Note: the PDK is modified. The flow below ran on IHP SG13G2 with a modified .lib file, in which the cells' delays, pin capacitances and power were randomly rescaled. The results are therefore not those of the original IHP SG13G2. The other PDK files (.lef, .gds, wire RC) are unchanged.

`config.mk`:
```
export PLATFORM = ihp-sg13g2
export DESIGN_NAME = kw_frame_parser
export DESIGN_NICKNAME = d
export VERILOG_FILES = /design/src/rtl/kw_frame_parser_pkg.sv /design/src/rtl/kw_frame_parser_strobe_edge_detect.sv /design/src/rtl/kw_frame_parser.sv
export SDC_FILE = /design/constraint.sdc
export NUM_CORES = 1
export LEC_CHECK = 0
export ABC_AREA = 0
export BUFFER_PORTS_ARGS = -buffer_cell sg13g2_buf_2
export CAP_MARGIN = 20
export CORE_ASPECT_RATIO = 1.25
export CORE_MARGIN = 22
export CORE_UTILIZATION = 54
export DETAILED_ROUTE_END_ITERATION = 8
export LIB_FILES = /design/modified/sg13g2_stdcell_typ_1p20V_25C.lib
export PLACE_DENSITY_LB_ADDON = 0.1
export SLEW_MARGIN = 20
export SYNTH_ARGS = -nofsm -noshare
export SYNTH_HDL_FRONTEND = slang
export SYNTH_SLANG_ARGS = --single-unit
export TNS_END_PERCENT = 30
```
`constraint.sdc`:
```
create_clock -name CLK -period 1.37 [get_ports CLK]
set_input_delay 0.137 -clock CLK [delete_from_list [all_inputs] [get_ports CLK]]
set_output_delay 0.137 -clock CLK [all_outputs]
set_load 0.05 [all_outputs]
```
`src/rtl/kw_frame_parser_pkg.sv`:
```
// Shared definitions for the frequency-word frame parser: FSM encoding,
// command codes and timer width.
package kw_frame_parser_pkg;

  typedef enum logic [1:0] {
    IDLE     = 2'd0,
    GET_CMD  = 2'd1,
    GET_DATA = 2'd2,
    GET_CHK  = 2'd3
  } state_e;

  localparam logic [7:0] CMD_SET_KW   = 8'h01;
  localparam logic [7:0] CMD_SET_WAVE = 8'h02;

  localparam int TIMER_W = 17;

endpackage

```
`src/rtl/kw_frame_parser_strobe_edge_detect.sv`:
```
// Turns the UART receive-done strobe into a single-cycle accept pulse and
// captures the byte on the strobe's rising edge.
module strobe_edge_detect (
  input  logic       clk_i,
  input  logic       rst_i,
  input  logic       strobe_i,
  input  logic [7:0] data_i,
  output logic       accept_o,
  output logic [7:0] data_o
);

  logic       strobe_q;
  logic       accept_q;
  logic [7:0] data_q;
  logic       rise;

  assign rise = strobe_i & ~strobe_q;

  always_ff @(posedge clk_i) begin
    if (rst_i) begin
      strobe_q <= 1'b0;
      accept_q <= 1'b0;
      data_q   <= 8'h00;
    end else begin
      strobe_q <= strobe_i;
      accept_q <= rise;
      if (rise) data_q <= data_i;
    end
  end

  assign accept_o = accept_q;
  assign data_o   = data_q;

endmodule

```
`src/rtl/kw_frame_parser.sv`:
```
// Frame parser: HEADER CMD D3 D2 D1 D0 CHK -> frequency word / wave select.
// Define FRAME_TIMEOUT_EN to add the inter-byte timeout.
//
// state    | meaning
// IDLE     | hunting for HEADER, other bytes dropped
// GET_CMD  | next byte is the command
// GET_DATA | shifting D3..D0 into the shadow register
// GET_CHK  | next byte is the checksum; commit or reject
module kw_frame_parser
  import kw_frame_parser_pkg::*;
#(
  parameter logic [7:0]  HEADER      = 8'hAA,
  parameter logic [31:0] KW_RESET    = 32'd85899,
  parameter int          TIMEOUT_CYC = 50000
) (
  input  logic        CLK,
  input  logic        RST,
  input  logic [7:0]  RX_Data,
  input  logic        RX_Done_Sig,
  output logic [31:0] KW_Out,
  output logic [1:0]  Wave_Sel,
  output logic        KW_Valid,
  output logic        Frame_Err,
  output logic [7:0]  Err_Cnt
);

  logic       byte_vld;
  logic [7:0] byte_val;

  strobe_edge_detect u_edge (
    .clk_i    (CLK),
    .rst_i    (RST),
    .strobe_i (RX_Done_Sig),
    .data_i   (RX_Data),
    .accept_o (byte_vld),
    .data_o   (byte_val)
  );

  state_e      state_q;
  logic [7:0]  cmd_q;
  logic [7:0]  xor_q;
  logic [1:0]  idx_q;
  logic [31:0] shadow_q;
  logic [31:0] kw_q;
  logic [1:0]  wave_q;
  logic        kw_valid_q;
  logic        frame_err_q;
  logic [7:0]  err_cnt_q;
  logic        timeout;

`ifdef FRAME_TIMEOUT_EN
  logic [TIMER_W-1:0] timer_q;

  // An accepted byte in the expiry cycle wins over the timeout.
  assign timeout = (state_q != IDLE) && !byte_vld &&
                   (timer_q == TIMER_W'(TIMEOUT_CYC - 1));

  always_ff @(posedge CLK) begin
    if (RST || state_q == IDLE || byte_vld || timeout) timer_q <= '0;
    else                                                timer_q <= timer_q + 1'b1;
  end
`else
  assign timeout = 1'b0;
`endif

  always_ff @(posedge CLK) begin
    if (RST) begin
      state_q     <= IDLE;
      cmd_q       <= 8'h00;
      xor_q       <= 8'h00;
      idx_q       <= 2'd0;
      shadow_q    <= 32'h0;
      kw_q        <= KW_RESET;
      wave_q      <= 2'b00;
      kw_valid_q  <= 1'b0;
      frame_err_q <= 1'b0;
      err_cnt_q   <= 8'h00;
    end else begin
      kw_valid_q  <= 1'b0;
      frame_err_q <= 1'b0;
      if (timeout) begin
        state_q     <= IDLE;
        frame_err_q <= 1'b1;
        if (err_cnt_q != 8'hFF) err_cnt_q <= err_cnt_q + 8'd1;
      end else if (byte_vld) begin
        case (state_q)
          IDLE: begin
            if (byte_val == HEADER) state_q <= GET_CMD;
          end
          GET_CMD: begin
            cmd_q   <= byte_val;
            xor_q   <= byte_val;
            idx_q   <= 2'd0;
            state_q <= GET_DATA;
          end
          GET_DATA: begin
            shadow_q <= {shadow_q[23:0], byte_val};
            xor_q    <= xor_q ^ byte_val;
            idx_q    <= idx_q + 2'd1;
            if (idx_q == 2'd3) state_q <= GET_CHK;
          end
          GET_CHK: begin
            state_q <= IDLE;
            if (byte_val == xor_q && cmd_q == CMD_SET_KW) begin
              kw_q       <= shadow_q;
              kw_valid_q <= 1'b1;
            end else if (byte_val == xor_q && cmd_q == CMD_SET_WAVE) begin
              wave_q     <= shadow_q[1:0];
              kw_valid_q <= 1'b1;
            end else begin
              frame_err_q <= 1'b1;
              if (err_cnt_q != 8'hFF) err_cnt_q <= err_cnt_q + 8'd1;
            end
          end
          default: state_q <= IDLE;
        endcase
      end
    end
  end

  assign KW_Out    = kw_q;
  assign Wave_Sel  = wave_q;
  assign KW_Valid  = kw_valid_q;
  assign Frame_Err = frame_err_q;
  assign Err_Cnt   = err_cnt_q;

endmodule

```
`ihp-sg13g2_excerpts/config.mk`:
```
# From ihp-sg13g2/config.mk (excerpt)
# The design's config.mk overrides what is set with ?=.
export DONT_USE_CELLS += \
sg13g2_lgcp_1 \
sg13g2_sighold \
sg13g2_slgcp_1 \
sg13g2_dfrbp_2
export CORE_MARGIN ?= 17.5
export PLACE_DENSITY ?= 0.65
export MIN_ROUTING_LAYER    ?= Metal2
export MAX_ROUTING_LAYER    ?= Metal5
```
`ihp-sg13g2_excerpts/tech.lef`:
```
# From ihp-sg13g2/lef/sg13g2_tech.lef (excerpt)
LAYER Metal1
  TYPE ROUTING ;
  DIRECTION HORIZONTAL ;
  PITCH 0.42 ;
  WIDTH 0.16 ;
END Metal1
LAYER Metal2
  TYPE ROUTING ;
  DIRECTION VERTICAL ;
  PITCH 0.48 ;
  WIDTH 0.20 ;
END Metal2
LAYER Metal3
  TYPE ROUTING ;
  DIRECTION HORIZONTAL ;
  PITCH 0.42 ;
  WIDTH 0.20 ;
END Metal3
LAYER Metal4
  TYPE ROUTING ;
  DIRECTION VERTICAL ;
  PITCH 0.48 ;
  WIDTH 0.20 ;
END Metal4
LAYER Metal5
  TYPE ROUTING ;
  DIRECTION HORIZONTAL ;
  PITCH 0.42 ;
  WIDTH 0.20 ;
END Metal5
# From ihp-sg13g2/lef/sg13g2_stdcell.lef (excerpt)
SITE CoreSite
  CLASS CORE ;
  SIZE 0.48 BY 3.78 ;
END CoreSite
```
`ihp-sg13g2_excerpts/setRC.tcl`:
```
# From ihp-sg13g2/setRC.tcl (excerpt)
# Resistance in kohm and capacitance in pF, per um of wire. Final timing uses extracted values instead.
set_layer_rc -layer Metal2 -resistance 2.53519E-03 -capacitance 1.69121E-04
set_layer_rc -layer Metal3 -resistance 1.54329E-03 -capacitance 1.82832E-04
set_layer_rc -layer Metal4 -resistance 6.31424E-04 -capacitance 1.66454E-04
set_layer_rc -layer Metal5 -resistance 6.84051E-04 -capacitance 8.57431E-05
set_wire_rc -signal -resistance 2.07259E-03 -capacitance 1.73072E-04
set_wire_rc -clock -resistance 2.48603E-03 -capacitance 1.44812E-04
```
`ihp-sg13g2_excerpts/modified/cells.lib`:
```
/* Modified .lib (not the original IHP SG13G2 values) */
/* Excerpt of the modified library that the flow read. Cells: for some kinds of gate, the type with
   the most total area after synthesis (run 1). Some cells of the worst setup path after synthesis
   (run 1) are included. Delay tables are given for some arcs of that path, cut to the rows and
   columns near its slews and loads. Of an arc's conditions, only those that set its delay on the
   path are kept. Further tables are examples, with their first few index points only. Everything
   else is left out. */
/* /design/modified/sg13g2_stdcell_typ_1p20V_25C.lib (modified) */
library (sg13g2_stdcell_typ_1p20V_25C) {
  delay_model : table_lookup;
  capacitive_load_unit (1,pf);
  leakage_power_unit : "1pW";
  time_unit : "1ns";
  voltage_unit : "1V";
  nom_voltage : 1.2;
  power_lut_template (POWER_7x7ds1) {
    variable_1 : input_transition_time;
    variable_2 : total_output_net_capacitance;
  }
  lu_table_template (TIMING_DELAY_7x7ds1) {
    variable_1 : input_net_transition;
    variable_2 : total_output_net_capacitance;
  }
  power_lut_template (passive_POWER_7x1ds1) {
    variable_1 : input_transition_time;
  }
  cell (sg13g2_a21oi_1) {
    area : 9.072;
    cell_leakage_power : 152.254;
    pin (Y) {
      direction : "output";
      function : "!((A1*A2)+B1)";
      timing () {
        related_pin : "A1";
        timing_sense : negative_unate;
        timing_type : combinational;
        cell_rise (TIMING_DELAY_7x7ds1) {
          index_1 ("0.0186, 0.0966");
          index_2 ("0.001, 0.0234");
          values ( \
            "0.0464411, 0.176916", \
            "0.0719213, 0.20905" \
          );
        }
      }
      internal_power () {
        related_pin : "B1";
        rise_power (POWER_7x7ds1) {
          index_1 ("0.0186, 0.0966, 0.174");
          index_2 ("0.001, 0.0234");
          values ( \
            "0.0029985, 0.00359676", \
            "0.00291902, 0.00326401", \
            "0.00312493, 0.00316166" \
          );
        }
      }
    }
    pin (A1) {
      direction : "input";
      capacitance : 0.00382768;
    }
    pin (A2) {
      direction : "input";
      capacitance : 0.00387285;
    }
    pin (B1) {
      direction : "input";
      capacitance : 0.00365543;
    }
  }
  cell (sg13g2_and2_1) {
    area : 9.072;
    cell_leakage_power : 101.831;
    pin (X) {
      direction : "output";
      function : "(A*B)";
      timing () {
        related_pin : "A";
        timing_sense : positive_unate;
        timing_type : combinational;
        cell_rise (TIMING_DELAY_7x7ds1) {
          index_1 ("0.0186, 0.0966, 0.174");
          index_2 ("0.001, 0.0234");
          values ( \
            "0.0364636, 0.0742951", \
            "0.054168, 0.0925348", \
            "0.065786, 0.104607" \
          );
        }
      }
    }
    pin (A) {
      direction : "input";
      capacitance : 0.00315277;
    }
    pin (B) {
      direction : "input";
      capacitance : 0.00314479;
    }
  }
  cell (sg13g2_buf_1) {
    area : 7.2576;
    cell_leakage_power : 89.3568;
    pin (X) {
      direction : "output";
      function : "A";
    }
    pin (A) {
      direction : "input";
      capacitance : 0.00224076;
    }
  }
  cell (sg13g2_buf_16) {
    area : 45.36;
    pin (X) {
      direction : "output";
      function : "A";
      timing () {
        related_pin : "A";
        timing_sense : positive_unate;
        timing_type : combinational;
        cell_fall (TIMING_DELAY_7x7ds1) {
          index_1 ("0.0186, 0.0966");
          index_2 ("0.001, 0.3744");
          values ( \
            "0.0536545, 0.110126", \
            "0.0851334, 0.142705" \
          );
        }
      }
    }
    pin (A) {
      direction : "input";
      capacitance : 0.0168794;
    }
  }
  cell (sg13g2_dfrbpq_1) {
    area : 48.9888;
    cell_leakage_power : 699.407;
    pin (Q) {
      direction : "output";
      function : "IQ";
      timing () {
        related_pin : "CLK";
        timing_sense : non_unate;
        timing_type : rising_edge;
        cell_rise (TIMING_DELAY_7x7ds1) {
          index_1 ("0.0186, 0.0966, 0.174");
          index_2 ("0.001, 0.0234");
          values ( \
            "0.132865, 0.188323", \
            "0.164801, 0.220747", \
            "0.186619, 0.242462" \
          );
        }
      }
    }
    pin (CLK) {
      direction : "input";
      capacitance : 0.00351749;
      internal_power () {
        rise_power (passive_POWER_7x1ds1) {
          index_1 ("0.0186, 0.0966, 0.174");
          values ( \
            "0.00916884, 0.00884821, 0.00887013" \
          );
        }
      }
    }
    pin (D) {
      direction : "input";
      capacitance : 0.00180292;
    }
    pin (RESET_B) {
      direction : "input";
      capacitance : 0.00646006;
    }
    ff (IQ,IQN) {
      clear : "RESET_B'";
      clocked_on : "CLK";
      next_state : "D";
    }
  }
  cell (sg13g2_inv_1) {
    area : 5.4432;
    cell_leakage_power : 68.6735;
    pin (Y) {
      direction : "output";
      function : "!(A)";
      timing () {
        related_pin : "A";
        timing_sense : negative_unate;
        timing_type : combinational;
        cell_rise (TIMING_DELAY_7x7ds1) {
          index_1 ("0.0186, 0.0966");
          index_2 ("0.001, 0.0234");
          values ( \
            "0.0113106, 0.0466933", \
            "0.0219084, 0.0700585" \
          );
        }
      }
    }
    pin (A) {
      direction : "input";
      capacitance : 0.00395708;
    }
  }
  cell (sg13g2_mux2_1) {
    area : 18.144;
    cell_leakage_power : 344.875;
    pin (X) {
      direction : "output";
      function : "(!S*A0)+(S*A1)";
      timing () {
        related_pin : "S";
        timing_sense : positive_unate;
        timing_type : combinational;
        when : "(!A0 * A1)";
        cell_fall (TIMING_DELAY_7x7ds1) {
          index_1 ("0.0186, 0.0966, 0.174");
          index_2 ("0.001, 0.0234, 0.039");
          values ( \
            "0.0638563, 0.102721, 0.12401", \
            "0.0818448, 0.120844, 0.142352", \
            "0.0948059, 0.134598, 0.156228" \
          );
        }
      }
    }
    pin (A0) {
      direction : "input";
      capacitance : 0.00361472;
    }
    pin (A1) {
      direction : "input";
      capacitance : 0.00374999;
    }
    pin (S) {
      direction : "input";
      capacitance : 0.0065654;
    }
  }
  cell (sg13g2_nand2_1) {
    area : 7.2576;
    cell_leakage_power : 126.743;
    pin (Y) {
      direction : "output";
      function : "!(A*B)";
      internal_power () {
        related_pin : "B";
        rise_power (POWER_7x7ds1) {
          index_1 ("0.0186, 0.0966, 0.174");
          index_2 ("0.001, 0.0234, 0.039");
          values ( \
            "0.00232096, 0.00249651, 0.00246714", \
            "0.00213945, 0.00233454, 0.00234072", \
            "0.00227787, 0.00226116, 0.00230532" \
          );
        }
      }
    }
    pin (A) {
      direction : "input";
      capacitance : 0.00346312;
    }
    pin (B) {
      direction : "input";
      capacitance : 0.00357374;
    }
  }
  cell (sg13g2_nand4_1) {
    area : 10.8864;
    pin (Y) {
      direction : "output";
      function : "!(A*B*C*D)";
      timing () {
        related_pin : "D";
        timing_sense : negative_unate;
        timing_type : combinational;
        cell_fall (TIMING_DELAY_7x7ds1) {
          index_1 ("0.0186, 0.0966");
          index_2 ("0.001, 0.0234, 0.039");
          values ( \
            "0.0638764, 0.200885, 0.295248", \
            "0.0837714, 0.223288, 0.317929" \
          );
        }
      }
    }
    pin (A) {
      direction : "input";
      capacitance : 0.00344524;
    }
    pin (B) {
      direction : "input";
      capacitance : 0.00361241;
    }
    pin (C) {
      direction : "input";
      capacitance : 0.00363488;
    }
    pin (D) {
      direction : "input";
      capacitance : 0.00359921;
    }
  }
  cell (sg13g2_nor2b_1) {
    area : 9.072;
    cell_leakage_power : 169.335;
    pin (Y) {
      direction : "output";
      function : "!(A+!B_N)";
      timing () {
        related_pin : "A";
        timing_sense : negative_unate;
        timing_type : combinational;
        cell_rise (TIMING_DELAY_7x7ds1) {
          index_1 ("0.0186, 0.0966");
          index_2 ("0.001, 0.0234");
          values ( \
            "0.0201335, 0.0958102", \
            "0.0332048, 0.115915" \
          );
        }
      }
    }
    pin (A) {
      direction : "input";
      capacitance : 0.00377129;
    }
    pin (B_N) {
      direction : "input";
      capacitance : 0.00292305;
    }
  }
  cell (sg13g2_o21ai_1) {
    area : 9.072;
    cell_leakage_power : 174.763;
    pin (Y) {
      direction : "output";
      function : "!((A1+A2)*B1)";
      timing () {
        related_pin : "A1";
        timing_sense : negative_unate;
        timing_type : combinational;
        cell_rise (TIMING_DELAY_7x7ds1) {
          index_1 ("0.0186, 0.0966");
          index_2 ("0.001, 0.0234");
          values ( \
            "0.05481, 0.183374", \
            "0.0781856, 0.209946" \
          );
        }
      }
    }
    pin (A1) {
      direction : "input";
      capacitance : 0.00448416;
    }
    pin (A2) {
      direction : "input";
      capacitance : 0.004443;
    }
    pin (B1) {
      direction : "input";
      capacitance : 0.00426881;
    }
  }
  cell (sg13g2_or2_1) {
    area : 9.072;
    cell_leakage_power : 153.959;
    pin (X) {
      direction : "output";
      function : "(A+B)";
      timing () {
        related_pin : "B";
        timing_sense : positive_unate;
        timing_type : combinational;
        cell_fall (TIMING_DELAY_7x7ds1) {
          index_1 ("0.0186, 0.0966");
          index_2 ("0.001, 0.0234");
          values ( \
            "0.0748342, 0.131192", \
            "0.10264, 0.15975" \
          );
        }
      }
    }
    pin (A) {
      direction : "input";
      capacitance : 0.00325875;
    }
    pin (B) {
      direction : "input";
      capacitance : 0.0030322;
    }
  }
  cell (sg13g2_tiehi) {
    area : 7.2576;
    cell_leakage_power : 77.8086;
    pin (L_HI) {
      direction : "output";
      function : "1";
    }
  }
  cell (sg13g2_xnor2_1) {
    area : 14.5152;
    cell_leakage_power : 149.971;
    pin (Y) {
      direction : "output";
      function : "!(A^B)";
      timing () {
        related_pin : "A";
        timing_sense : positive_unate;
        timing_type : combinational;
        when : "B";
        cell_rise (TIMING_DELAY_7x7ds1) {
          index_1 ("0.0186, 0.0966");
          index_2 ("0.001, 0.0234, 0.039");
          values ( \
            "0.0590691, 0.114131, 0.149171", \
            "0.0841671, 0.140027, 0.175239" \
          );
        }
      }
    }
    pin (A) {
      direction : "input";
      capacitance : 0.0059591;
    }
    pin (B) {
      direction : "input";
      capacitance : 0.00539361;
    }
  }
}
```
The following results are with the modified .lib, not the original.
Word level (Yosys, flattened, before mapping)
Cells that the tools add are included.

storage, ports and cells
  bits in registers = 106
  ROM bits = 0
  output and inout port bits = 44
  input bits = 11
  logic and storage cells = 54
  latch bits = 0
  memories = 0
  bits in writable memories = 0

cells by class
  div/mod/pow operators = 0
  equality and inequality tests = 11
  muxes and demuxes = 8
  shift operators = 0
  multiply operators = 0
  magnitude comparators = 0
  bitwise logic cells = 7
  reductions and logical operators = 13
  $add $sub $neg = 2

operators with widths
  cell                   number
  $pmux W8 S2            1
  $add A8 B1 Y8 const B  1
  $eq A8 B1 Y1 const B   1
  $eq A8 B2 Y1 const B   1
  $eq A8 B8 Y1           1
  $eq A8 B8 Y1 const B   1
  $ne A8 B8 Y1 const B   1
  $pmux W2 S4            1
  $xor A8 B8 Y8          1
  $eq A2 B2 Y1 const B   3
  $reduce_and A2 Y1      3
  $reduce_and A3 Y1      2
  $not A1 Y1             5
  $reduce_and A5 Y1      1
  $mux W2                2
  $ne A2 B2 Y1 const B   2
  $pmux W2 S2            1
  $reduce_and A4 Y1      1
  $reduce_or A4 Y1       1
  $mux W1                3
  $reduce_or A3 Y1       1
  $add A2 B1 Y2 const B  1
  $eq A2 B1 Y1 const B   1
  $logic_and A1 B1 Y1    2
  3 further kinds        3

Logic depth before layout (Yosys ltp)
Gate-level depths: netlist (run 1).

  depth after elaboration = 4
  mapped depth = 9
  gate-level depth less buffers = 5

Cells and area by module
Synthesis (run 1) repeated with hierarchy kept, for this count alone.

unflattened totals
  cells, all modules = 563
  area total of the unflattened synthesis = 9892.1 um2

modules (own cells, without submodules)
  module              cells each  instances  seq. area each (um2)  area an instance (um2)
  kw_frame_parser     522         1          4702.9                8930.4
  strobe_edge_detect  41          1          489.9                 961.6

Worst setup path before layout (run 1)
Ideal clock, no wire load.

  kind = reg-to-reg
  from = register u_edge.data_q[7] (netlist: u_edge.data_o[7])
  to = register kw_q[10] (netlist: KW_Out[10])
  period minus slack after synthesis = 1089 ps
  stages on the path, launching flop included = 9
  data required time = 1269 ps
  buffers on the path = 3
  arrival time = 989 ps
  slack = 281 ps
  path through = dfrbpq_1 > buf_8 > xnor2_1 > nand4_1 > or4_1 > buf_4 > buf_16 > mux2_1 > or2_1

on the way
  longest elaborated chain between the ends = 3

RTL lines
  what                                line                                      RTL
  start, declared                     kw_frame_parser_strobe_edge_detect.sv:14  logic [7:0] data_q;
  start signal, assigned              kw_frame_parser_strobe_edge_detect.sv:27  if (rise) data_q <= data_i;
  $eq A8 B8 Y1                        kw_frame_parser.sv:104                    if (byte_val == xor_q && cmd_q == CMD_SET_KW) begin
  $logic_and A1 B1 Y1                 kw_frame_parser.sv:104
  $reduce_and A3 Y1 (no source line)  n/a
  end signal, assigned                kw_frame_parser.sv:105                    kw_q <= shadow_q;
  end, declared                       kw_frame_parser.sv:44                     logic [31:0] kw_q;

Every way passes these cells.
A chain may end at the register's enable or synchronous reset.

Worst setup path in the final report (run 1)
  from = register xor_q[7]
  to = register kw_q[5] (netlist: KW_Out[5])

on the way
  longest elaborated chain between the ends = 3

RTL lines
  what                                line                    RTL
  start, declared                     kw_frame_parser.sv:41   logic [7:0] xor_q;
  start signal, assigned              kw_frame_parser.sv:92   xor_q <= byte_val;
  start signal, assigned              kw_frame_parser.sv:98   xor_q <= xor_q ^ byte_val;
  $eq A8 B8 Y1                        kw_frame_parser.sv:104
  $logic_and A1 B1 Y1                 kw_frame_parser.sv:104
  $reduce_and A3 Y1 (no source line)  n/a

Every way passes these cells.

Use of the excerpt's cells after synthesis (run 1)
cells by type
  cell                           number  area of all instances (um2)
  dfrbpq_1                       106     5192.8
  nand2_1                        151     1095.9
  a21oi_1                        89      807.4
  mux2_1                         12      217.7
  buf_1                          26      188.7
  nor2b_1                        18      163.3
  o21ai_1                        17      154.2
  xnor2_1                        9       130.6
  or2_1                          11      99.8
  inv_1                          13      70.8
  nand4_1                        6       65.3
  buf_16                         1       45.4
  and2_1                         3       27.2
  tiehi                          1       7.3
  types not in the excerpt (16)  78      970.7
  total                          541     9237.1

Cell delays on the worst setup path before layout (run 1)
Ideal clock, no wire load.

launch
  kind = reg-to-reg
  launch clock arrival = 0.0000 ns

arcs
  cell      timing arc  edge in and out  input slew (ns)  load (pF)  cell delay (ns)
  dfrbpq_1  CLK -> Q    rise -> rise     0.0000           0.0086     0.1441
  buf_8     A -> X      rise -> rise     0.0394           0.0267     0.0647
  xnor2_1   A -> Y      rise -> rise     0.0236           0.0038     0.0674
  nand4_1   D -> Y      rise -> fall     0.0499           0.0219     0.2008
  or4_1     B -> X      fall -> fall     0.2071           0.0035     0.2124
  buf_4     A -> X      fall -> fall     0.0401           0.0366     0.0829
  buf_16    A -> X      fall -> fall     0.0364           0.0589     0.0696
  mux2_1    S -> X      fall -> fall     0.0234           0.0030     0.0684
  or2_1     B -> X      fall -> fall     0.0230           0.0018     0.0784

at the end point
  arrival time = 0.9887 ns
  data required time = 1.2693 ns
  slack = 0.2806 ns

The following results are with the modified .lib, not the original.
==> flow_summary.rst, run 1 <==
.. list-table::
   :header-rows: 1

   * - Metric
     - Value
   * - Number of buffers inserted for hold repair after clock tree synthesis
     - 0
   * - Sort of element at the end of the critical path
     - register
   * - Class of the tightest hold or removal check
     - in2reg
   * - Non-filler instance count after layout
     - 730
   * - Post-place instance area
     - ~10,000 um2
   * - Weighted congestion reported at the end of routability-driven placement
     - between 0.5 and 0.6
   * - CP max stage cell
     - nor4_2
   * - Headroom to the max-slew limit
     - 0.894
   * - Post_cts resized
     - 0
   * - Placement Rows
     - 38
   * - Number of remaining DRC errors
     - 0
   * - Post-synthesis instance area
     - a little over 9000 um2
   * - Routed length on Metal4
     - 582 um
   * - Int Pwr
     - between 6 and 7 mW
   * - Part of the power in registers
     - 0.488
   * - Wl on Metal2
     - 9720 um
   * - RSZ-0062 raised after global routing
     - false
   * - Setup crit start kind
     - register
   * - Routed wl Metal3
     - 6170 um
   * - Max-slew violation count
     - 0
   * - Proportion of total power due to net switching
     - 0.155
   * - Power dissipated by switching net loads
     - roughly 1.1 mW
   * - Ports placed on the boundary
     - 55
   * - Peak VDD IR
     - approximately 0.019 V
   * - Violated checks
     - max-fanout violations
   * - Setup WS post-layout
     - 199 ps
   * - Time the worst path needs with I/O delays and setup
     - around 1200 ps
   * - Fill count
     - 840
   * - Worst-path clk slew
     - approximately 20 ps
   * - Dpl hpwl
     - about 13,000 um
   * - Timing-limited maximum frequency
     - 854 MHz
   * - Overall power after layout
     - 7.12 mW
   * - Dominant synthesized flop cell
     - dfrbpq_1
   * - Measured slew at the worst slew-check pin
     - 265 ps
   * - PortBufs
     - 54
   * - Via-to-Cell Ratio
     - between 5 and 6
   * - Cell area after layout
     - about 11,000 um2
   * - Clock network fraction of design power
     - 0.487
   * - CTS Root Buffer Type
     - buf_8
   * - Number of tapcells
     - 0
   * - Fraction of the yosys area taken by sequential cells
     - 0.562
   * - CP peak stage delay
     - ~240 ps
   * - TritonCTS clock tree
     - done
   * - Vias in the first global route
     - 4,041
   * - Depth of the CTS H-tree
     - 4
   * - Number of max-fanout violations in the final report
     - 1
   * - Violation count after the first detailed-route iteration
     - 235
   * - Post-synth top area share
     - 0.562
   * - Routed vias
     - ~4,100
   * - Final clock period utilization by the worst path
     - 0.855
   * - Sum of negative setup slack
     - 0 ps
   * - Wire length per cell
     - approximately 23 um
   * - Area leader, netlist
     - dfrbpq_1
   * - Mean instance size in the synthesized netlist
     - roughly 17 um2
   * - Cells along the critical path
     - xnor2_1, nand4_1, buf_1, nor4_2, buf_8, nand2_1, a21oi_1
   * - Register bit count reported by yosys
     - approximately 110
   * - CTS buffer count
     - 17
   * - Clock skew after layout
     - roughly 4 ps
   * - Number of warnings printed during yosys synthesis
     - 1
   * - Logic gate share of total power
     - 0.025
   * - Worst slack, placed
     - 196 ps
   * - Outcome
     - finished, violations left
   * - Area of the die
     - a little over 30,000 um2
   * - Buffers inserted during post-CTS setup optimization
     - 0
   * - Count of distinct cell types in the synthesized netlist
     - 30
   * - Maximum number of pins on one net before global-route repair
     - 17
   * - Biggest area contributors in the synthesized netlist
     - dfrbpq_1 56%, nand2_1 12%, a21oi_1 8.7%
   * - Final antenna diode count
     - 0
   * - First-pass GRT wire length
     - ~26,000 um
   * - Layout Area Growth over Synthesis
     - 21.4%
   * - Total core area
     - between 15,000 and 20,000 um2
   * - Total GRT Usage
     - 0.0745
   * - Commonest cells after routing, fill and taps aside
     - 151 x nand2_1, 106 x dfrbpq_1, 106 x tiehi
   * - Worst skew pair latency
     - 250 ps
   * - Number of instances in the synthesized netlist
     - 541
   * - Commonest non-fill, non-tap cell in the layout
     - nand2_1
   * - Total of endpoints with negative setup slack in the final report
     - 0
   * - Max clock buf depth
     - 2
   * - Die extent in y
     - around 190 um
   * - Maximum capacitance violations
     - 0
   * - Number of detailed-routing iterations run before antenna repair
     - 4
   * - Horizontal die dimension
     - ~160 um
   * - Leakage
     - 516 nW
   * - Req. time, crit path
     - ~1500 ps
   * - Post-placement cell count
     - around 710
   * - PD cells
     - between 600 and 700 nW/um2
   * - Final hold violation count
     - 0
   * - Initial antenna violation count
     - 0
   * - Detailed-route wire length
     - about 16,000 um
   * - Clk sink count
     - ~110
   * - Residual overflow from global routing
     - 0
   * - Class of the most critical setup path
     - reg2reg
   * - Worst Path Max Fanout
     - 6
   * - Fraction of final layout cells sized beyond drive strength 1
     - 0.118
   * - Remaining number of nets flagged by the antenna check after routing
     - 0
   * - Initial standard-cell utilization of the core
     - 0.551
   * - Worst endpoint data arrival time
     - between 1000 and 1500 ps
   * - Nets
     - between 700 and 800
## final timing paths
path	from	end	slack, ps	depth (start not counted)
worst max register to register	xor_q[7]	KW_Out[5]	200	7
worst max-delay path	xor_q[7]	KW_Out[5]	200	7
worst min register to register	u_edge.strobe_q	u_edge.accept_o	230	1
worst min-delay path	RX_Done_Sig	u_edge.strobe_q	20	2
## layout make-up
| cell class | instances | area [um2] | area share |
|---|---|---|---|
| clock buffers | 23 | 836 | 0.0746 |
| inverters | 13 | 70.8 | 0.00631 |
| multi-input cells | 369 | 3350 | 0.299 |
| flip-flops and latches | 106 | 5190 | 0.463 |
| tie cells | 106 | 769 | 0.0686 |
| repair buffers | 113 | 989 | 0.0882 |
## sequential cells by signal (all words and copies together), names as in the netlist
signal           cells
u_edge.strobe_q      1
state_q              2
xor_q                8
u_edge.accept_o      1
Err_Cnt              8
idx_q                2
Frame_Err            1
KW_Out              32
cmd_q                8
KW_Valid             1
shadow_q            32
u_edge.data_o        8
Wave_Sel             2
## power by group through the flow
stage	Combinational [mW]	Sequential, mW	Clock (mW)
2_1_floorplan	0.144	3.49	0
3_3_place_gp	0.170	3.50	0
3_5_place_dp	0.173	3.50	0
4_1_cts	0.175	3.47	3.51
5_1_grt	0.201	3.47	3.61
6_report	0.180	3.47	3.47
## cell usage after synthesis, drive strengths merged (2+ instances only)
cell type / count
or2: 11
nor4: 5
a221oi: 8
dfrbpq: 106
a21oi: 89
buf: 52
nand3b: 2
o21ai: 17
xnor2: 9
nor2b: 18
nand4: 6
nand2: 151
and2: 3
nand3: 14
nand2b: 3
or3: 6
inv: 13
mux2: 12
nor2: 9
or4: 2
## per-layer routing
| metal | part of all wire | up-vias | GRT usage |
|---|---|---|---|
| Metal4 | 0.035 | 0 | 0.00134 |
| Metal1 | - | 2149 | - |
| Metal5 | 0 | - | 0 |
| Metal2 | 0.59 | 1824 | 0.212 |
| Metal3 | 0.37 | 118 | 0.0989 |
## cells by family (layout without fill, tap and decap cells)
family                 count (synthesis)  in the layout  share of synthesized area
AND/OR/NAND/NOR                      233            233                      0.207
XOR/XNOR                               9              9                     0.0141
multiplexers                          12             12                     0.0236
buffers and inverters                 65            149                     0.0742
other                                  1            106                   0.000786
flip-flops                           106            106                      0.562
AO/OA/AOI/OAI                        115            115                      0.118
## critical path: cells and delay by family, from the launching register on
family | cells | cell delay, ps
AND/OR/NAND/NOR | 3 | 420
buffers and inverters | 2 | 260
flip-flops | 1 | 200
XOR/XNOR | 1 | 90
AO/OA/AOI/OAI | 1 | 80
## through the flow
step / utilization / hold slack, ps
after floorplan: - / 197
after CTS: 0.669 / 13.2
final: 0.669 / 24.1
after detailed placement: 0.619 / 227
after global placement: 0.619 / 217
after global routing: 0.669 / 15.1
(Power assumes the default switching activity.)
==> run 2: changes to the inputs <==
CORE_ASPECT_RATIO = 1.1   (was 1.25)
The following results are with the modified .lib, not the original.
==> flow_summary.rst, run 2 (synthesis results as in run 1) <==
.. list-table::
   :header-rows: 1

   * - Metric
     - Value
   * - Layout Area Growth over Synthesis
     - 18.0%
   * - Logic gate share of total power
     - 0.032
   * - Critical path launch point
     - u_edge.data_o[5]
   * - Fraction of final layout cells sized beyond drive strength 1
     - 0.116
   * - Depth of the CTS H-tree
     - 4
   * - Residual overflow from global routing
     - 0
   * - Leakage
     - between 500 and 600 nW
   * - Initial antenna violation count
     - 0
   * - Total of endpoints with negative setup slack in the final report
     - 0
   * - Kind of cell adding the most delay to the critical path
     - simple AND/OR/NAND/NOR gates
   * - Violation count after the first detailed-route iteration
     - 177
   * - First-pass GRT wire length
     - roughly 25,000 um
   * - Fin Hold WS
     - between 10 and 15 ps
   * - CP peak stage delay
     - about 220 ps
   * - Req. time, crit path
     - approximately 1600 ps
   * - Non-filler instance count after layout
     - roughly 730
   * - CTS buffer count
     - 17
   * - Area of the die
     - 30,600 um2
   * - RSZ-0062 raised after global routing
     - false
   * - Remaining number of nets flagged by the antenna check after routing
     - 0
   * - Int Pwr
     - 4.89 mW
   * - PortBufs
     - 54
   * - CTS Root Buffer Type
     - buf_4
   * - Top cell by count, worst path
     - buf_1
   * - Path length in cells of the critical path
     - 7
   * - Ports placed on the boundary
     - between 50 and 60
   * - Violated checks
     - max-fanout violations
   * - Detailed-route wire length
     - roughly 16,000 um
   * - Final clock period utilization by the worst path
     - 0.854
   * - Cells along the critical path
     - xnor2_1, nand4_1, buf_1, nor4_2, buf_1, or3_1, a21oi_1
   * - Vias in the first global route
     - 3,990
   * - Outcome
     - finished, violations left
   * - Max clock buf depth
     - 2
   * - Timing-limited maximum frequency
     - between 800 and 900 MHz
   * - Peak VDD IR
     - ~0.009 V
   * - Initial standard-cell utilization of the core
     - 0.546
   * - Wire length per cell
     - approximately 21 um
   * - Worst-path clk slew
     - around 30 ps
   * - Time the worst path needs with I/O delays and setup
     - around 1200 ps
   * - Class of the most critical setup path
     - reg2reg
   * - Class of the tightest hold or removal check
     - in2reg
   * - Number of max-fanout violations in the final report
     - 1
   * - Sequential cell area
     - around 5200 um2
   * - Sort of element at the end of the critical path
     - register
   * - Power dissipated by switching net loads
     - ~0.96 mW
   * - Total GRT Usage
     - 0.0716
   * - Headroom to the max-slew limit
     - 0.854
   * - Clk sink count
     - 106
   * - Commonest cells after routing, fill and taps aside
     - 151 x nand2_1, 106 x dfrbpq_1, 106 x tiehi
   * - Post_cts resized
     - 0
   * - Total core area
     - approximately 17,000 um2
   * - Measured slew at the worst slew-check pin
     - ~370 ps
   * - Area of the multi-input gates
     - between 3000 and 4000 um2
   * - Proportion of total power due to net switching
     - 0.164
   * - Hold path start
     - RX_Data[1]
   * - Clock network fraction of design power
     - 0.375
   * - Number of cells on the worst reg-to-reg path
     - 7
   * - Weighted congestion reported at the end of routability-driven placement
     - ~0.5
   * - Nets
     - roughly 740
   * - Worst skew pair latency
     - ~290 ps
   * - Dpl hpwl
     - 12,200 um
   * - Placement Rows
     - 36
   * - TritonCTS clock tree
     - done
   * - Horizontal die dimension
     - between 150 and 200 um
   * - Setup slack of the worst register-to-register path
     - between 150 and 200 ps
   * - CP max stage cell
     - dfrbpq_1
   * - Final antenna diode count
     - 0
   * - Routed vias
     - 3,923
   * - Final hold violation count
     - 0
   * - Sum of negative setup slack
     - 0 ps
   * - Number of remaining DRC errors
     - 0
   * - Reg-to-reg startpoint
     - u_edge.data_o[5]
   * - Die extent in y
     - roughly 180 um
   * - Maximum capacitance violations
     - 0
   * - Capturing element of the worst setup path
     - Err_Cnt[1]
   * - Fill count
     - slightly below 900
   * - Via-to-Cell Ratio
     - roughly 5.4
   * - Max-slew violation count
     - 0
   * - Number of detailed-routing iterations run before antenna repair
     - 4
   * - PD cells
     - 536 nW/um2
   * - Worst Path Max Fanout
     - 8
   * - Worst endpoint data arrival time
     - approximately 1400 ps
   * - Setup crit start kind
     - register
   * - Post-placement cell count
     - 700
   * - Buffers inserted during post-CTS setup optimization
     - 0
   * - Maximum number of pins on one net before global-route repair
     - 17
   * - Reg-to-reg endpoint
     - Err_Cnt[1]
   * - Part of the power in registers
     - 0.593
   * - Critical path buffers and inverters
     - 2
   * - Commonest non-fill, non-tap cell in the layout
     - nand2_1
   * - Clock skew after layout
     - approximately 4.3 ps
   * - Number of tapcells
     - 0
[run 2: final cells by class]
cell class,instances,share of cell area
Timing Repair Buffer,115,0.0951
Sequential cell,106,0.476
Tie cell,106,0.0706
Multi-Input combinational cell,369,0.307
Inverter,13,0.00649
Clock buffer,23,0.0439
[run 2: tightest hold or removal path: cells and delay by family]
kind	cells	cell delay [ps]
buffers and inverters	1	50
AO/OA/AOI/OAI	1	50
AND/OR/NAND/NOR	1	30
[run 2: stage by stage]
step	instance area [um2]	power [mW]	setup slack [ps]	utilization
2_1_floorplan	10000	3.63	281	-
3_3_place_gp	10300	3.66	239	0.607
3_5_place_dp	10300	3.66	188	0.607
4_1_cts	10900	5.88	185	0.644
5_1_grt	10900	6.02	85.1	0.644
6_report	10900	5.84	200	0.644
[run 2: worst min-delay path by stage]
stage,endpoint,depth (start not counted),slack [ps]
floorplan,u_edge.accept_o,1,200
global placement,u_edge.accept_o,1,210
detailed placement,u_edge.accept_o,1,220
CTS,u_edge.data_o[1],3,7
global route,u_edge.data_o[1],3,2
finish,u_edge.data_o[1],3,10
[run 2: repair_timing]
item	4_1_cts	5_1_grt
endpoints found under the hold margin	10	0
endpoints found under the setup margin	0	0
hold buffers	9	0
[run 2: routing by layer]
| metal | global-route usage | routed length [um] |
|---|---|---|
| Metal5 | 0 | 0 |
| Metal2 | 0.196 | 8910 |
| Metal4 | 0 | 511 |
| Metal3 | 0.101 | 6130 |
[run 2: power by group through the flow]
stage	Sequential, mW	Combinational (mW)	Clock [mW]
after floorplan	3.49	0.144	0
after global placement	3.50	0.161	0
after detailed placement	3.50	0.164	0
after CTS	3.46	0.184	2.23
after global routing	3.46	0.209	2.35
final	3.47	0.186	2.19
==> run 3: changes to the inputs <==
CELL_PAD_IN_SITES_DETAIL_PLACEMENT = 1   (was unset)
CELL_PAD_IN_SITES_GLOBAL_PLACEMENT = 1   (was unset)
CORE_UTILIZATION = 47   (was 54)
clock period = 1.2 ns   (was 1.37 ns; I/O delays follow)
The following results are with the modified .lib, not the original.
==> flow_summary.rst, run 3 (synthesis results as in run 1) <==
.. list-table::
   :header-rows: 1

   * - Metric
     - Value
   * - Outcome
     - finished, violations left
   * - Violated checks
     - max-fanout violations
   * - Int Pwr
     - about 6.9 mW
   * - Number of tapcells
     - 0
   * - Reg-to-reg startpoint
     - xor_q[7]
   * - Commonest cells after routing, fill and taps aside
     - 151 x nand2_1, 106 x tiehi, 105 x dfrbpq_1
   * - Setup crit start kind
     - register
   * - Placement Rows
     - 38
   * - Weighted congestion reported at the end of routability-driven placement
     - about 0.5
   * - Maximum capacitance violations
     - 0
   * - Peak VDD IR
     - 0.0244 V
   * - Critical path launch point
     - xor_q[7]
   * - Proportion of total power due to net switching
     - 0.156
   * - Commonest non-fill, non-tap cell in the layout
     - nand2_1
   * - Hold path start
     - RX_Data[4]
   * - Remaining number of nets flagged by the antenna check after routing
     - 0
   * - Leakage
     - 614 nW
   * - Cells along the critical path
     - xnor2_1, nand4_1, buf_1, nor4_2, buf_8, buf_1, nand2_1, a21oi_1
   * - Worst Path Max Fanout
     - 7
   * - Metal2 global-route usage
     - 0.212
   * - Non-filler instance count after layout
     - 740
   * - Sort of element at the end of the critical path
     - register
   * - RSZ-0062 raised after global routing
     - false
   * - Clk sink count
     - 106
   * - CP peak stage delay
     - approximately 200 ps
   * - PD cells
     - 723 nW/um2
   * - Post-placement cell count
     - between 700 and 800
   * - Detailed-route wire length
     - 17,800 um
   * - Number of max-fanout violations in the final report
     - 1
   * - Setup WS post-layout
     - between 70 and 80 ps
   * - Top cell by count, worst path
     - buf_1
   * - Final clock period utilization by the worst path
     - 0.935
   * - Nets
     - ~750
   * - Max clock buf depth
     - 2
   * - Metal4 track utilization from global routing
     - 0
   * - Class of the tightest hold or removal check
     - in2reg
   * - Sum of negative setup slack
     - 0 ps
   * - Class of the most critical setup path
     - reg2reg
   * - Final antenna diode count
     - 0
   * - Cell area after layout
     - roughly 11,000 um2
   * - Time the worst path needs with I/O delays and setup
     - approximately 1100 ps
   * - Layout Area Growth over Synthesis
     - 22.0%
   * - Maximum number of pins on one net before global-route repair
     - 17
   * - Measured slew at the worst slew-check pin
     - about 250 ps
   * - Total core area
     - about 19,000 um2
   * - Clock skew after layout
     - around 14 ps
   * - Final hold violation count
     - 0
   * - Vias in the first global route
     - about 4,300
   * - Timing-limited maximum frequency
     - a little under 900 MHz
   * - Ports placed on the boundary
     - 55
   * - Horizontal die dimension
     - about 180 um
   * - Clock network fraction of design power
     - 0.488
   * - GR Metal3 Demand/Resource
     - 0.0960
   * - Total GRT Usage
     - 0.0736
   * - First-pass GRT wire length
     - between 20,000 and 30,000 um
   * - Total of endpoints with negative setup slack in the final report
     - 0
   * - Worst skew pair latency
     - approximately 250 ps
   * - Number of remaining DRC errors
     - 0
   * - Violation count after the first detailed-route iteration
     - between 150 and 200
   * - Fraction of final layout cells sized beyond drive strength 1
     - 0.126
   * - Initial antenna violation count
     - 0
   * - Worst-path clk slew
     - around 30 ps
   * - Busiest layer in global routing
     - Metal2
   * - Area of the die
     - 33,900 um2
   * - Headroom to the max-slew limit
     - 0.900
   * - Die extent in y
     - roughly 190 um
   * - Req. time, crit path
     - 1340 ps
   * - Power dissipated by switching net loads
     - between 1 and 1.5 mW
   * - TritonCTS clock tree
     - done
   * - Initial standard-cell utilization of the core
     - 0.482
   * - Via-to-Cell Ratio
     - between 5 and 6
   * - Number of detailed-routing iterations run before antenna repair
     - 4
   * - CTS Root Buffer Type
     - buf_8
   * - Routed vias
     - a little under 4,000
   * - CTS buffer count
     - 17
   * - Post-place instance area
     - roughly 10,000 um2
   * - Max-slew violation count
     - 0
   * - Part of the power in registers
     - 0.486
   * - CP max stage cell
     - dfrbpq_1
   * - Wire length per cell
     - 24.0 um
   * - Dpl hpwl
     - 13,800 um
   * - Residual overflow from global routing
     - 0
   * - Worst slack, placed
     - 74.7 ps
   * - Logic gate share of total power
     - 0.026
   * - Depth of the CTS H-tree
     - 4
   * - PortBufs
     - 54
   * - Worst endpoint data arrival time
     - approximately 1300 ps
-- run 3: cell count changes in the layout (fill, tap and decap cells not counted) --
cell / previous run / this run
buf_1: 46 / 55
buf_16: 0 / 16
buf_2: 58 / 65
buf_4: 9 / 7
buf_8: 16 / 2
dfrbpq_1: 106 / 105
dfrbpq_2: 0 / 1
dlygate4sd3_1: 9 / 1
-- run 3: final cells by class --
class / instances / area, um2
multi-input combinational: 369 / 3350
inverter: 13 / 70.8
timing repair buffer: 123 / 1040
sequential: 106 / 5190
tie: 106 / 769
fill: 1300 / 7900
clock buffer: 23 / 836
-- run 3: worst paths after layout --
| check | endpoint | cells after the start | slack, ps |
|---|---|---|---|
| setup / recovery | KW_Out[17] | 8 | 80 |
| setup reg to reg | KW_Out[17] | 8 | 80 |
| hold / removal | u_edge.data_o[4] | 3 | 30 |
| hold reg to reg | u_edge.accept_o | 1 | 220 |
-- run 3: worst max-delay path, delay by kind of cell (launching register included) --
kind	cells	cell delay (ps)
AOI/OAI and AO/OA	1	90
xor gates and xnor gates	1	90
buffers and inverters	3	320
DFF	1	200
and+or+nand+nor	3	310
-- run 3: power groups by stage --
stage | logic, mW | registers (mW) | clock network (mW)
global placement | 0.196 | 3.99 | 0
floorplan | 0.164 | 3.99 | 0
finish | 0.210 | 3.96 | 3.98
detailed placement | 0.199 | 3.99 | 0
CTS | 0.203 | 3.96 | 4.03
global route | 0.237 | 3.96 | 4.14
-- run 3: per-layer routing --
| metal | wire length (um) | up-vias |
|---|---|---|
| Metal2 | 11000 | 1750 |
| Metal1 | - | 2169 |
| Metal4 | 244 | 0 |
| Metal3 | 6510 | 28 |
| Metal5 | 0 | - |
-- run 3: what timing repair did --
item | in CTS | in global routing
hold buffers | 1 | 0
gates resized for setup | 0 | 2
endpoints found under the setup margin | 0 | 6
endpoints found under the hold margin | 1 | 0
setup buffers | 0 | 1
-- run 3: stage by stage --
step / utilization / hold slack [ps] / total power [mW]
finish: 0.588 / 25.7 / 8.15
CTS: 0.587 / 9.77 / 8.19
global placement: 0.543 / 212 / 4.19
global route: 0.588 / 14.0 / 8.33
detailed placement: 0.543 / 214 / 4.19
floorplan: - / 186 / 4.15
